==> src/rtl/run_controller.sv <==
// Run controller: holds the processor in reset, runs it until a halt edge, then a tail window.
// Optional run timeout enabled by defining RUN_CONTROLLER_TIMEOUT_EN.
module run_controller #(
  parameter int unsigned RESET_CYCLES   = 10,
  parameter int unsigned TAIL_CYCLES    = 5,
  parameter logic [31:0] TIMEOUT_CYCLES = 32'd2500000
) (
  input  logic        CLK,
  input  logic        RST,
  input  logic        START,
  input  logic        HALT,
  output logic        CPU_RST_bar,
  output logic        RUNNING,
  output logic        DONE,
  output logic        TIMED_OUT,
  output logic [31:0] CYCLES,
  output logic [2:0]  STATE
);

  typedef enum logic [2:0] {
    S_IDLE    = 3'd0,
    S_HOLD    = 3'd1,
    S_RUN     = 3'd2,
    S_TAIL    = 3'd3,
    S_DONE    = 3'd4,
    S_TIMEOUT = 3'd5
  } state_t;

  localparam logic [7:0] HOLD_LAST = 8'(RESET_CYCLES - 1);
  localparam logic [7:0] TAIL_LAST = 8'(TAIL_CYCLES - 1);

  state_t      state, state_nx;
  logic [7:0]  hold_cnt, hold_nx, tail_cnt, tail_nx;
  logic [31:0] cyc_nx;
  logic        halt_q, halt_edge;

  assign halt_edge = HALT & ~halt_q;
  assign STATE     = state;

  always_comb begin
    state_nx = state;
    hold_nx  = hold_cnt;
    tail_nx  = tail_cnt;
    cyc_nx   = CYCLES;
    case (state)
      S_IDLE, S_DONE, S_TIMEOUT: begin
        if (START) begin
          state_nx = S_HOLD;
          hold_nx  = 8'd0;
          cyc_nx   = 32'd0;
        end
      end
      S_HOLD: begin
        if (hold_cnt == HOLD_LAST) state_nx = S_RUN;
        else                       hold_nx  = hold_cnt + 8'd1;
      end
      S_RUN: begin
        if (halt_edge) begin
          // Halt edge wins over a coincident timeout; CYCLES is not bumped.
          if (TAIL_CYCLES == 0) state_nx = S_DONE;
          else begin
            state_nx = S_TAIL;
            tail_nx  = 8'd0;
          end
        end else if (CYCLES != 32'hFFFF_FFFF) begin
          cyc_nx = CYCLES + 32'd1;
`ifdef RUN_CONTROLLER_TIMEOUT_EN
          if (cyc_nx == TIMEOUT_CYCLES) state_nx = S_TIMEOUT;
`endif
        end
      end
      S_TAIL: begin
        if (tail_cnt == TAIL_LAST) state_nx = S_DONE;
        else                       tail_nx  = tail_cnt + 8'd1;
      end
      default: state_nx = S_IDLE;
    endcase
  end

  // Status outputs are registered from the next state so they line up with STATE.
  always_ff @(posedge CLK) begin
    if (RST) begin
      state       <= S_IDLE;
      hold_cnt    <= 8'd0;
      tail_cnt    <= 8'd0;
      CYCLES      <= 32'd0;
      halt_q      <= 1'b0;
      CPU_RST_bar <= 1'b0;
      RUNNING     <= 1'b0;
      DONE        <= 1'b0;
    end else begin
      state       <= state_nx;
      hold_cnt    <= hold_nx;
      tail_cnt    <= tail_nx;
      CYCLES      <= cyc_nx;
      halt_q      <= (state == S_IDLE || state == S_HOLD) ? 1'b0 : HALT;
      CPU_RST_bar <= (state_nx == S_RUN) || (state_nx == S_TAIL) || (state_nx == S_DONE);
      RUNNING     <= (state_nx == S_RUN) || (state_nx == S_TAIL);
      DONE        <= (state_nx == S_DONE);
    end
  end

`ifdef RUN_CONTROLLER_TIMEOUT_EN
  always_ff @(posedge CLK) begin
    if (RST) TIMED_OUT <= 1'b0;
    else     TIMED_OUT <= (state_nx == S_TIMEOUT);
  end
`else
  assign TIMED_OUT = 1'b0;
`endif

endmodule

==> config.mk <==
export PLATFORM = ihp-sg13g2
export DESIGN_NAME = run_controller
export DESIGN_NICKNAME = d
export VERILOG_FILES = /design/src/rtl/run_controller.sv
export SDC_FILE = /design/constraint.sdc
export NUM_CORES = 1
export LEC_CHECK = 0
export BUFFER_PORTS_ARGS = -buffer_cell sg13g2_buf_4
export CELL_PAD_IN_SITES_DETAIL_PLACEMENT = 1
export CELL_PAD_IN_SITES_GLOBAL_PLACEMENT = 2
export CORE_MARGIN = 25
export CORE_UTILIZATION = 41
export CTS_CLUSTER_SIZE = 5
export DETAILED_ROUTE_END_ITERATION = 8
export PLACE_DENSITY_LB_ADDON = 0.2
export SYNTH_ARGS = -nofsm -noshare
export SYNTH_HDL_FRONTEND = slang
export SYNTH_SLANG_ARGS = --single-unit
==> constraint.sdc <==
create_clock -name CLK -period 2.2 [get_ports CLK]
set_input_delay 0.11 -clock CLK [delete_from_list [all_inputs] [get_ports CLK]]
set_output_delay 0.11 -clock CLK [all_outputs]
set_load 0.01 [all_outputs]
After elaboration in Yosys (flattened, before gate mapping). Index checks and enable logic that the tools add are counted.

Add/sub/neg operators: 3. Multipliers: 0. Div/mod/pow operators: 0. Order comparisons: 0. Equal/unequal tests: 17. Shifts and indexed selects: 0. Multiplexer cells: 15. Bitwise logic cells: 2. Reductions and logical operators: 12.

Operator list (number): 32-bit 2-to-1 mux (3); 32-bit case mux with 2 select lines (1); 32-bit by 1-bit adder with 32-bit output (second input constant) (1); 8-bit 2-to-1 mux (4); 32-bit != test (second input constant) (1); 8-bit case mux with 2 select lines (2); 8-bit by 1-bit adder with 8-bit output (second input constant) (2); 3-bit by 2-bit == test with 1-bit output (second input constant) (4); 3-bit 2-to-1 mux (4); 2-bit != test (second input constant) (6); 3-bit case mux with 4 select lines (1); 3-bit == test (second input constant) (3); 8-bit by 3-bit == test with 1-bit output (second input constant) (1); 8-bit by 4-bit == test with 1-bit output (second input constant) (1); 3-bit AND reduction (2); 2-bit nonzero test (3); 4-bit AND reduction (1); 3-bit by 1-bit == test with 1-bit output (second input constant) (1); 3-bit zero test (1); 1-bit logical OR (3); 3-bit OR reduction (1); 2-bit OR reduction (1); 1-bit bitwise AND (1); 1-bit inverter (1).

Register bits: 55. Latch bits: 0. RAM bits: 0. ROM bits: 0. Word-level logic and storage cells: 57. Memories kept: 0.

Logic depth before layout (Yosys ltp). Gate-level depths: netlist of run 1.

Depth after elaboration: 7. Mapped depth: 7. Mapped depth without buffers: 5.

Worst setup path after synthesis of run 1. Ideal clock, no wire load.

Path kind: register to register. From: reg CYCLES[3]. To: reg CYCLES[30]. Arrival: 1.299 ns. Required time: 2.062 ns. Setup slack: 0.763 ns. Stages on the path, launching flop included: 7. Path buffers: 1. Clock period less this slack: 1.437 ns. Path through: dfrbpq_1 > nand4_1 > nor4_2 > buf_8 > and2_2 > nand3_1 > a221oi_1.

Longest elaborated chain between the ends: 4. Elaborated cells between the ends (all ways): 7. Classes of those cells: add/sub: 1; eq/ne: 2; mux: 3; reduce/logical: 1.

Ends and longest elaborated chain: start: declaration (line 16) `output logic [31:0] CYCLES,`; start signal: assignment (line 95) `CYCLES <= cyc_nx;`; 32-bit by 1-bit adder with 32-bit output (line 66) `cyc_nx = CYCLES + 32'd1;`; 32-bit 2-to-1 mux (line 65) `end else if (CYCLES != 32'hFFFF_FFFF) begin`; 32-bit 2-to-1 mux (line 58) `if (halt_edge) begin`; 32-bit case mux with 2 select lines (line 45) `case (state)`.

Several ways; a longest one is shown, not always the timed one. The select of a mux whose other input is x is not followed. A chain may end at the register's enable or synchronous reset.

Worst setup path after layout of run 1.
From: reg CYCLES[17]. To: reg CYCLES[4].

Longest elaborated chain between the ends: 3.

Ends and longest elaborated chain (line): 32-bit != test (65); 2-bit != test (no line); 4-bit AND reduction (no line).

Every way passes these cells.

==> flow_summary.json, run 1 <==
{
  "finalCriticalPeriod_ns": 1.71,
  "grt_util_all_layers_pct": 6.37,
  "synth.cell_area_sq_um": 5970,
  "yosysWarnings": 1,
  "cp_slowest_stage_delay_ns": 0.33,
  "synth_cell_types": 37,
  "avgSynthCellArea_sq_um": 15.1,
  "finalCritPeriodShare_pct": 77.9,
  "regArea_sq_um": 2650,
  "ys_seq_area_share_pct": 44.3,
  "placed_cell_area_sq_um": 6880,
  "multi_input_comb_area_sq_um": 2950,
  "clkTransAtPathRegs_ns": 0.05,
  "vias_per_cell": 6.17,
  "synth_comb_area_leader": "simple AND/OR/NAND/NOR gates",
  "maxSlewHeadroom_pct": 82.1,
  "ant_nets": 0,
  "path_cells": "nand4_1, nor4_2, buf_1, a22oi_1, and3_1, o21ai_1",
  "power.leakage_nw": 417,
  "wl_per_cell_microns": 26.4,
  "final_area_sq_um": 7030,
  "yosysTopAreaCell": "dfrbpq_1",
  "crit_fanout": 8,
  "vias": 3101,
  "yosys.cell_count.top_type": "dfrbpq_1",
  "coreArea_sq_um": 14100,
  "maxSlewViolCount": 0,
  "status": "finished, final reports clean",
  "ioPinCount": 43,
  "worstPathArrival_ns": 1.82,
  "initial_core_util_pct": 42.5,
  "hp-start": "START",
  "tns_ns": 0,
  "tapCellCount": 0,
  "clock_path_buffers": 2,
  "overflow": 0,
  "drt_pass1_iterations": 4,
  "drive_above_1_share_pct": 11.7,
  "ir_drop_mv": 2.81,
  "synthToLayoutAreaGrowth_pct": 17.8,
  "crit_slowest_cell": "nand4_1",
  "fin_util_pct": 50.0,
  "route.detailed.drc": 0,
  "r2r-start": "CYCLES[17]$_SDFFE_PP0P_",
  "cts.sinks": 54,
  "cpLargestDelayFamily": "simple AND/OR/NAND/NOR gates",
  "synth_xor_area_share_pct": 1.94,
  "syn_inst": 395,
  "clkLatencyLatePin_ns": 0.25,
  "setup_viol": 0,
  "synth_ff_type": "dfrbpq_1",
  "grt_pass1_vias": 3257,
  "postCtsSetupRepairBufs": 0,
  "clockRootBuffer": "buf_4",
  "rows": 31,
  "path_buf_inv": 1,
  "gp_congestion": 0.506,
  "synth-simple-area-share_pct": 32.0,
  "fin_nets": 507,
  "synthTopCellsByCount": "54 x dfrbpq_1, 35 x a21oi_1, 31 x nor2_1",
  "hold_path_end": "STATE[2]$_SDFF_PP0_",
  "initialDrtViolationCount": 223,
  "routed_wl_mm": 13.3,
  "ys_top_cells_by_area": "dfrbpq_1 44%, a21oi_1 5.3%, nand3_1 4.4%, o21ai_1 4.4%, nand4_1 3.8%",
  "cts_max_level": 3,
  "ff2ff_setup_slack_ns": 0.49,
  "fp.dieH_microns": 171,
  "min_path_type": "in2reg",
  "hpwlAfterDp_mm": 10.5,
  "startpoint_type": "flip-flop",
  "dieArea_sq_um": 29100,
  "grt_pass1_wl_mm": 21.5,
  "cts_tree": "built",
  "synth-seq-cells": 54,
  "worst-r2r-cell-count": 6,
  "grt_max_degree": 9,
  "rsz0062_at_grt": "false",
  "synth_compound_area_share_pct": 14.6,
  "die_w_microns": 171,
  "rr_endpoint": "CYCLES[4]$_SDFFE_PP0P_",
  "whs_path_depth": 4,
  "nFillCells": 1004,
  "drv_cap": 0,
  "portBuffers": 41,
  "criticalPathCategory": "reg2reg",
  "endpoint_kind": "flip-flop",
  "cp.required_ns": 2.31,
  "tightest_slew_ns": 0.449,
  "antenna_found_initial": 0,
  "fanout_violations": 0,
  "diodes": 0,
  "yosysTopAreaCellShare_pct": 44.3,
  "synth_mux_area_share_pct": 0.912,
  "cts_made_buffers": 9,
  "p_per_area_nw_per_um2": 252,
  "timing.fmax_mhz": 584,
  "worst_clock_skew_ns": 0.0155,
  "hold_violations": 0
}
## layout by cell type (no fill, tap or decap), drive strengths merged, types with 9 or more instances in the layout
| cell | n |
|---|---|
| buf | 73 |
| dfrbpq | 54 |
| tiehi | 54 |
| a21oi | 36 |
| nor2 | 31 |
| nand3 | 29 |
| o21ai | 29 |
| nand2 | 29 |
| inv | 24 |
| nor3 | 23 |
| nand4 | 21 |
| nor4 | 14 |
| and2 | 11 |
| nand2b | 9 |
| a21o | 9 |
## flip-flops by register name, summed over array words and instances (netlist names)
signal       cells
CYCLES          32
STATE            3
tail_cnt         8
hold_cnt         8
CPU_RST_bar      1
halt_q           1
DONE             1
## logic make-up (layout without fill, tap and decap cells)
kind of cell | Yosys count | in the layout
AOI/OAI and AO/OA | 86 | 86
xor gates and xnor gates | 8 | 8
buffers and inverters | 43 | 98
DFF | 54 | 54
muxes | 3 | 3
other | 2 | 55
and+or+nand+nor | 199 | 199
## final cells by class
cell class,instances,share of cell area [%]
Clock inverter,2,0.155
Inverter,22,1.70
Timing Repair Buffer,65,11.1
Sequential cell,54,37.6
Multi-Input combinational cell,296,41.9
Tie cell,55,5.67
Clock buffer,9,1.86
## worst min-delay path: cells and delay by family
family	cells	cell delay (ns)
AOI/OAI and AO/OA	1	0.06
buffers and inverters	1	0.08
and+or+nand+nor	2	0.08
## timing repair
item,CTS,global route
endpoints found under the hold margin,0,1
resized for setup,0,0
hold buffers,0,1
## routing by layer
metal / vias up / global-route usage, % / wire length (microns)
Metal3: 39 / 9.68 / 5780
Metal2: 1435 / 16.6 / 7300
Metal1: 1627 / - / -
Metal5: - / 0 / 0
Metal4: 0 / 0 / 182
## per-stage QoR
| stage | hold slack, ns | power, W | std cells | setup slack (ns) |
|---|---|---|---|---|
| floorplan | 0.192 | 0.00139 | 448 | 0.763 |
| global placement | 0.274 | 0.00141 | 491 | 0.558 |
| detailed placement | 0.275 | 0.00141 | 491 | 0.533 |
| CTS | 0.00133 | 0.00179 | 502 | 0.510 |
| global route | 0.0960 | 0.00184 | 503 | 0.348 |
| finish | 0.111 | 0.00178 | 503 | 0.487 |
## where the power goes
part | internal (W) | switching [W] | total (W)
clock | 0.000154 | 0.000225 | 0.000380
combinational | 0.0000167 | 0.0000518 | 0.0000686
sequential | 0.00132 | 0.00000316 | 0.00133
total | 0.00150 | 0.000280 | 0.00178
## worst max-delay path by stage
stage	start	end	slack (ns)	cells past startpoint
CTS	CYCLES[17]$_SDFFE_PP0P_	CYCLES[4]$_SDFFE_PP0P_	0.51	6
finish	CYCLES[17]$_SDFFE_PP0P_	CYCLES[4]$_SDFFE_PP0P_	0.49	6
detailed placement	CYCLES[17]$_SDFFE_PP0P_	CYCLES[4]$_SDFFE_PP0P_	0.53	6
floorplan	CYCLES[3]$_SDFFE_PP0P_	CYCLES[30]$_SDFFE_PP0P_	0.76	6
global route	CYCLES[17]$_SDFFE_PP0P_	CYCLES[2]$_SDFFE_PP0P_	0.35	6
global placement	CYCLES[17]$_SDFFE_PP0P_	CYCLES[4]$_SDFFE_PP0P_	0.56	6
No activity file was read; power rests on OpenSTA's default activity.
==> run 2, diff against run 1 <==
Settings changed: CORE_UTILIZATION 41 to 34.
Clock period 2.2 ns to 1.55 ns, I/O delays scaled along.
==> run 2 against run 1 <==
First-iteration DRC count shrank 47%. Hold slack worse by 0.0083 ns. Clock-buffer cell count did not move.
==> flow_summary.json, run 2 (synthesized netlist as in run 1, its figures left out) <==
{
  "status": "finished, final reports clean",
  "wl_per_cell_microns": 26.3,
  "finalCritPeriodShare_pct": 93.4,
  "coreArea_sq_um": 17000,
  "tightest_slew_ns": 0.274,
  "final_area_sq_um": 7380,
  "seqPwrFrac_pct": 74.5,
  "hpwlAfterDp_mm": 11.3,
  "maxSlewViolCount": 0,
  "synthToLayoutAreaGrowth_pct": 23.6,
  "ir_drop_mv": 4.43,
  "setup_viol": 0,
  "ff2ff_setup_slack_ns": 0.10,
  "r2r-start": "CYCLES[11]$_SDFFE_PP0P_",
  "startpoint_type": "flip-flop",
  "diodes": 0,
  "cts.sinks": 54,
  "grt_pass1_wl_mm": 23.1,
  "clockRootBuffer": "buf_4",
  "drv_cap": 0,
  "fanout_violations": 0,
  "grt_max_degree": 9,
  "cts_max_level": 3,
  "routed_wl_mm": 14.3,
  "clock_power_share_pct": 21.4,
  "worst_clock_skew_ns": 0.00836,
  "power.leakage_nw": 570,
  "gp_congestion": 0.492,
  "pwr-share-comb_pct": 4.1,
  "min_path_type": "in2reg",
  "worst-r2r-cell-count": 7,
  "final_cell_mix": "56 x buf_1, 54 x dfrbpq_1, 54 x tiehi",
  "power_w": 0.00253,
  "worstPathArrival_ns": 1.57,
  "portBuffers": 41,
  "top_regs": "CYCLES x32, hold_cnt x8, tail_cnt x8",
  "cts_made_buffers": 9,
  "hp-start": "START",
  "finalCriticalPeriod_ns": 1.45,
  "largest_reg_flops": 32,
  "tapCellCount": 0,
  "placed_cell_area_sq_um": 7130,
  "clkLatencyLatePin_ns": 0.24,
  "vias_per_cell": 6.05,
  "hold_violations": 0,
  "cts_tree": "built",
  "largest_register": "CYCLES",
  "maxSlewHeadroom_pct": 89.1,
  "vias": 3295,
  "die_w_microns": 183,
  "ant_nets": 0,
  "pre_cts_ws_ns": 0.00513,
  "drt_pass1_iterations": 4,
  "grt_util_all_layers_pct": 5.95,
  "fin_nets": 549,
  "clkTransAtPathRegs_ns": 0.06,
  "rows": 34,
  "whs_path_depth": 4,
  "overflow": 0,
  "drive_above_1_share_pct": 12.7,
  "hold_path_end": "STATE[2]$_SDFF_PP0_",
  "p_per_area_nw_per_um2": 343,
  "grt_pass1_vias": 3525,
  "worst_slack_ns": 0.103,
  "cp.required_ns": 1.67,
  "p_sw_share_pct": 15.8,
  "initialDrtViolationCount": 119,
  "ioPinCount": 43,
  "endpoint_kind": "flip-flop",
  "initial_core_util_pct": 35.2,
  "fp.dieH_microns": 183,
  "intPower_w": 0.00213,
  "route.detailed.drc": 0,
  "timing.fmax_mhz": 691,
  "crit_fanout": 6,
  "clock_path_buffers": 2,
  "dieArea_sq_um": 33300,
  "final_common_cell": "buf_1",
  "rr_endpoint": "CYCLES[23]$_SDFFE_PP0P_",
  "criticalPathCategory": "reg2reg",
  "antenna_found_initial": 0,
  "power.switching_w": 0.000400
}
-- run 2: timing repair --
| action | in CTS | in global routing |
|---|---|---|
| resized for setup | 0 | 4 |
| pin swaps | 1 | 11 |
| setup buffers | 0 | 8 |
| hold endpoints to repair | 4 | 0 |
| hold buffers | 2 | 0 |
| endpoints found under the setup margin | 1 | 28 |
| cloned | 0 | 0 |
-- run 2: power groups by stage --
stage | Combinational (W) | Sequential, W | Clock [W]
3_5_place_dp | 0.0000968 | 0.00191 | 0
2_1_floorplan | 0.0000652 | 0.00191 | 0
5_1_grt | 0.000118 | 0.00188 | 0.000627
3_3_place_gp | 0.0000966 | 0.00191 | 0
4_1_cts | 0.000101 | 0.00188 | 0.000576
6_report | 0.000103 | 0.00188 | 0.000541
-- run 2: area by class of cell --
cell class                 instances  area, sq um
fill                            1250         9590
multi-input combinational        296         2960
sequential                        54         2650
inverter                          22          120
clock buffer                       9          131
tie                               55          399
clock inverter                     2         10.9
timing repair buffer             107         1120
-- run 2: worst max path at each step --
| stage | start | end | slack [ns] |
|---|---|---|---|
| after CTS | CYCLES[10]$_SDFFE_PP0P_ | CYCLES[23]$_SDFFE_PP0P_ | 0.002 |
| after global routing | CYCLES[11]$_SDFFE_PP0P_ | CYCLES[23]$_SDFFE_PP0P_ | -0.01 |
| after detailed placement | CYCLES[5]$_SDFFE_PP0P_ | CYCLES[23]$_SDFFE_PP0P_ | 0.005 |
| after global placement | CYCLES[5]$_SDFFE_PP0P_ | CYCLES[31]$_SDFFE_PP0P_ | 0.08 |
| final | CYCLES[11]$_SDFFE_PP0P_ | CYCLES[23]$_SDFFE_PP0P_ | 0.10 |
| after floorplan | CYCLES[3]$_SDFFE_PP0P_ | CYCLES[30]$_SDFFE_PP0P_ | 0.11 |
-- run 2: layer usage --
layer | up-vias | GRT usage [%] | wire length, microns | part of all wire (%)
Metal5 | - | 0 | 5 | 0.035
Metal4 | 3 | 0 | 212 | 1.5
Metal3 | 48 | 9.44 | 6310 | 44
Metal2 | 1531 | 14.9 | 7800 | 54
Metal1 | 1713 | - | - | -
-- run 2: through the flow --
step	utilization, %	setup TNS [ns]	cells	hold WS, ns
after floorplan	-	0	448	0.159
after global placement	42.0	0	524	0.242
after detailed placement	42.0	0	524	0.246
after CTS	43.0	0	537	0.0886
after global routing	43.5	-0.0103	545	0.0904
final	43.5	0	545	0.102
-- run 2: worst max-delay path: stages, from the launching register on --
cell	delay, ns
dfrbpq_1	0.23
nand4_1	0.21
nor4_2	0.19
buf_2	0.14
buf_1	0.15
nand4_1	0.16
mux2_1	0.17
a21oi_1	0.07
==> run 3, diff against run 2 <==
Settings changed: CORE_UTILIZATION 34 to 38.
Clock period 1.55 ns to 1.43 ns, I/O delays scaled along.
==> run 3 against run 2 <==
Sequential share of layout area fell by 0.87 points. Clock power increased by 6.8%. Register-to-register slack lost 0.04 ns. Critical endpoint is now CYCLES[14]$_SDFFE_PP0P_. Largest cell class unchanged.
==> flow_summary.json, run 3 (synthesized netlist as in run 1, its figures left out) <==
{
  "wl_metal3_mm": 6.26,
  "final_common_cell": "buf_1",
  "routed_wl_mm": 14.8,
  "cts_made_buffers": 9,
  "ff2ff_setup_slack_ns": 0.06,
  "top_regs": "CYCLES x32, hold_cnt x8, tail_cnt x8",
  "grt_util_all_layers_pct": 6.61,
  "final_cell_mix": "70 x buf_1, 55 x buf_4, 54 x tiehi",
  "fin_nets": 569,
  "tightest_slew_ns": 0.281,
  "ant_nets": 0,
  "drive_above_1_share_pct": 15.0,
  "worst-r2r-cell-count": 7,
  "vias_per_cell": 5.99,
  "endpoint_kind": "flip-flop",
  "dieArea_sq_um": 30700,
  "drt-metal2-wl_mm": 7.99,
  "cts.sinks": 54,
  "clockRootBuffer": "buf_4",
  "largest_reg_flops": 32,
  "synthToLayoutAreaGrowth_pct": 27.1,
  "crit_fanout": 7,
  "final_area_sq_um": 7590,
  "route.detailed.drc": 0,
  "clkTransAtPathRegs_ns": 0.06,
  "cts_tree": "built",
  "drt_pass1_iterations": 5,
  "cp.required_ns": 1.56,
  "power.leakage_nw": 443,
  "largest_register": "CYCLES",
  "initialDrtViolationCount": 220,
  "rr_endpoint": "CYCLES[14]$_SDFFE_PP0P_",
  "worst_clock_skew_ns": 0.00972,
  "nFillCells": 1091,
  "antenna_found_initial": 0,
  "cp_slowest_stage_delay_ns": 0.22,
  "vias": 3383,
  "fp.dieH_microns": 175,
  "grt_pass1_wl_mm": 23.6,
  "clock_path_buffers": 2,
  "critPathLaunch": "CYCLES[24]$_SDFFE_PP0P_",
  "placed_cells": 534,
  "coreArea_sq_um": 15100,
  "crit_end": "CYCLES[14]$_SDFFE_PP0P_",
  "r2r-start": "CYCLES[24]$_SDFFE_PP0P_",
  "drv_cap": 0,
  "clkLatencyLatePin_ns": 0.24,
  "finalCritPeriodShare_pct": 95.6,
  "cts_max_level": 3,
  "worstPathArrival_ns": 1.49,
  "path_cells": "nand4_1, nor4_2, buf_4, buf_2, a21oi_2, nand3_1, mux2_1",
  "tns_ns": 0,
  "fanout_violations": 0,
  "p_per_area_nw_per_um2": 360,
  "grt_pass1_vias": 3483,
  "hold_violations": 0,
  "portBuffers": 41,
  "rows": 32,
  "setup_viol": 0,
  "crit_slowest_cell": "nor4_2",
  "finalCriticalPeriod_ns": 1.37,
  "initial_core_util_pct": 39.6,
  "gp_congestion": 0.505,
  "pre_cts_ws_ns": -0.0166,
  "overflow": 0,
  "ir_drop_mv": 5.78,
  "criticalPathCategory": "reg2reg",
  "wl_per_cell_microns": 26.2,
  "routed-wl-metal4_microns": 514,
  "ioPinCount": 43,
  "hpwlAfterDp_mm": 11.5,
  "grt_max_degree": 9,
  "power_w": 0.00274,
  "die_w_microns": 175,
  "placed_cell_area_sq_um": 7200,
  "diodes": 0,
  "startpoint_type": "flip-flop",
  "tapCellCount": 0,
  "maxSlewViolCount": 0,
  "timing.fmax_mhz": 732,
  "min_path_type": "in2reg",
  "maxSlewHeadroom_pct": 88.8,
  "final_cells": 565,
  "status": "finished, final reports clean",
  "worst_slack_ns": 0.0636,
  "rsz0062_at_grt": "true"
}
[run 3: repair_timing]
item	CTS	global route
pin swaps	3	11
hold endpoints to repair	3	0
resized for setup	0	18
setup endpoints to repair	7	41
setup buffers	8	10
hold buffers	2	0
[run 3: where the power goes]
part	internal [W]	switching, W
clock	0.000237	0.000341
combinational	0.0000322	0.0000804
sequential	0.00204	0.00000507
total	0.00231	0.000427
[run 3: worst min path at each step]
stage,startpoint,end,cells past startpoint
finish,START,STATE[2]$_SDFF_PP0_,4
global route,START,STATE[2]$_SDFF_PP0_,4
CTS,START,STATE[2]$_SDFF_PP0_,4
detailed placement,RST,STATE[2]$_SDFF_PP0_,2
global placement,RST,STATE[2]$_SDFF_PP0_,2
floorplan,HALT,halt_q$_SDFF_PP0_,2
[run 3: metrics by stage]
step	hold slack [ns]	utilization [%]
finish	0.0765	50.3
global route	0.0760	50.3
CTS	0.0619	49.3
detailed placement	0.232	47.7
global placement	0.231	47.7
floorplan	0.153	-
[run 3: worst max-delay path, delay by kind of cell, from the launching register on]
family,cells,cell delay (ns)
flops,1,0.20
buf+inv,2,0.25
mux,1,0.18
simple gates,3,0.51
compound gates,1,0.12
[run 3: per-layer routing]
metal   share of wire (%)  vias up  global-route usage [%]
Metal1                  -     1751                       -
Metal2                 54     1551                    17.4
Metal3                 42       79                    9.91
Metal4                3.5        2                       0
Metal5               0.11        -                       0
[run 3: cell type report]
class	instances	area, sq um	share of cell area (%)
clock buffers	9	131	1.72
clock inverters	2	10.9	0.143
inverters	22	120	1.58
multi-input cells	296	2980	39.3
flip-flops and latches	54	2650	35.0
tie cells	55	399	5.26
repair buffers	127	1290	17.0
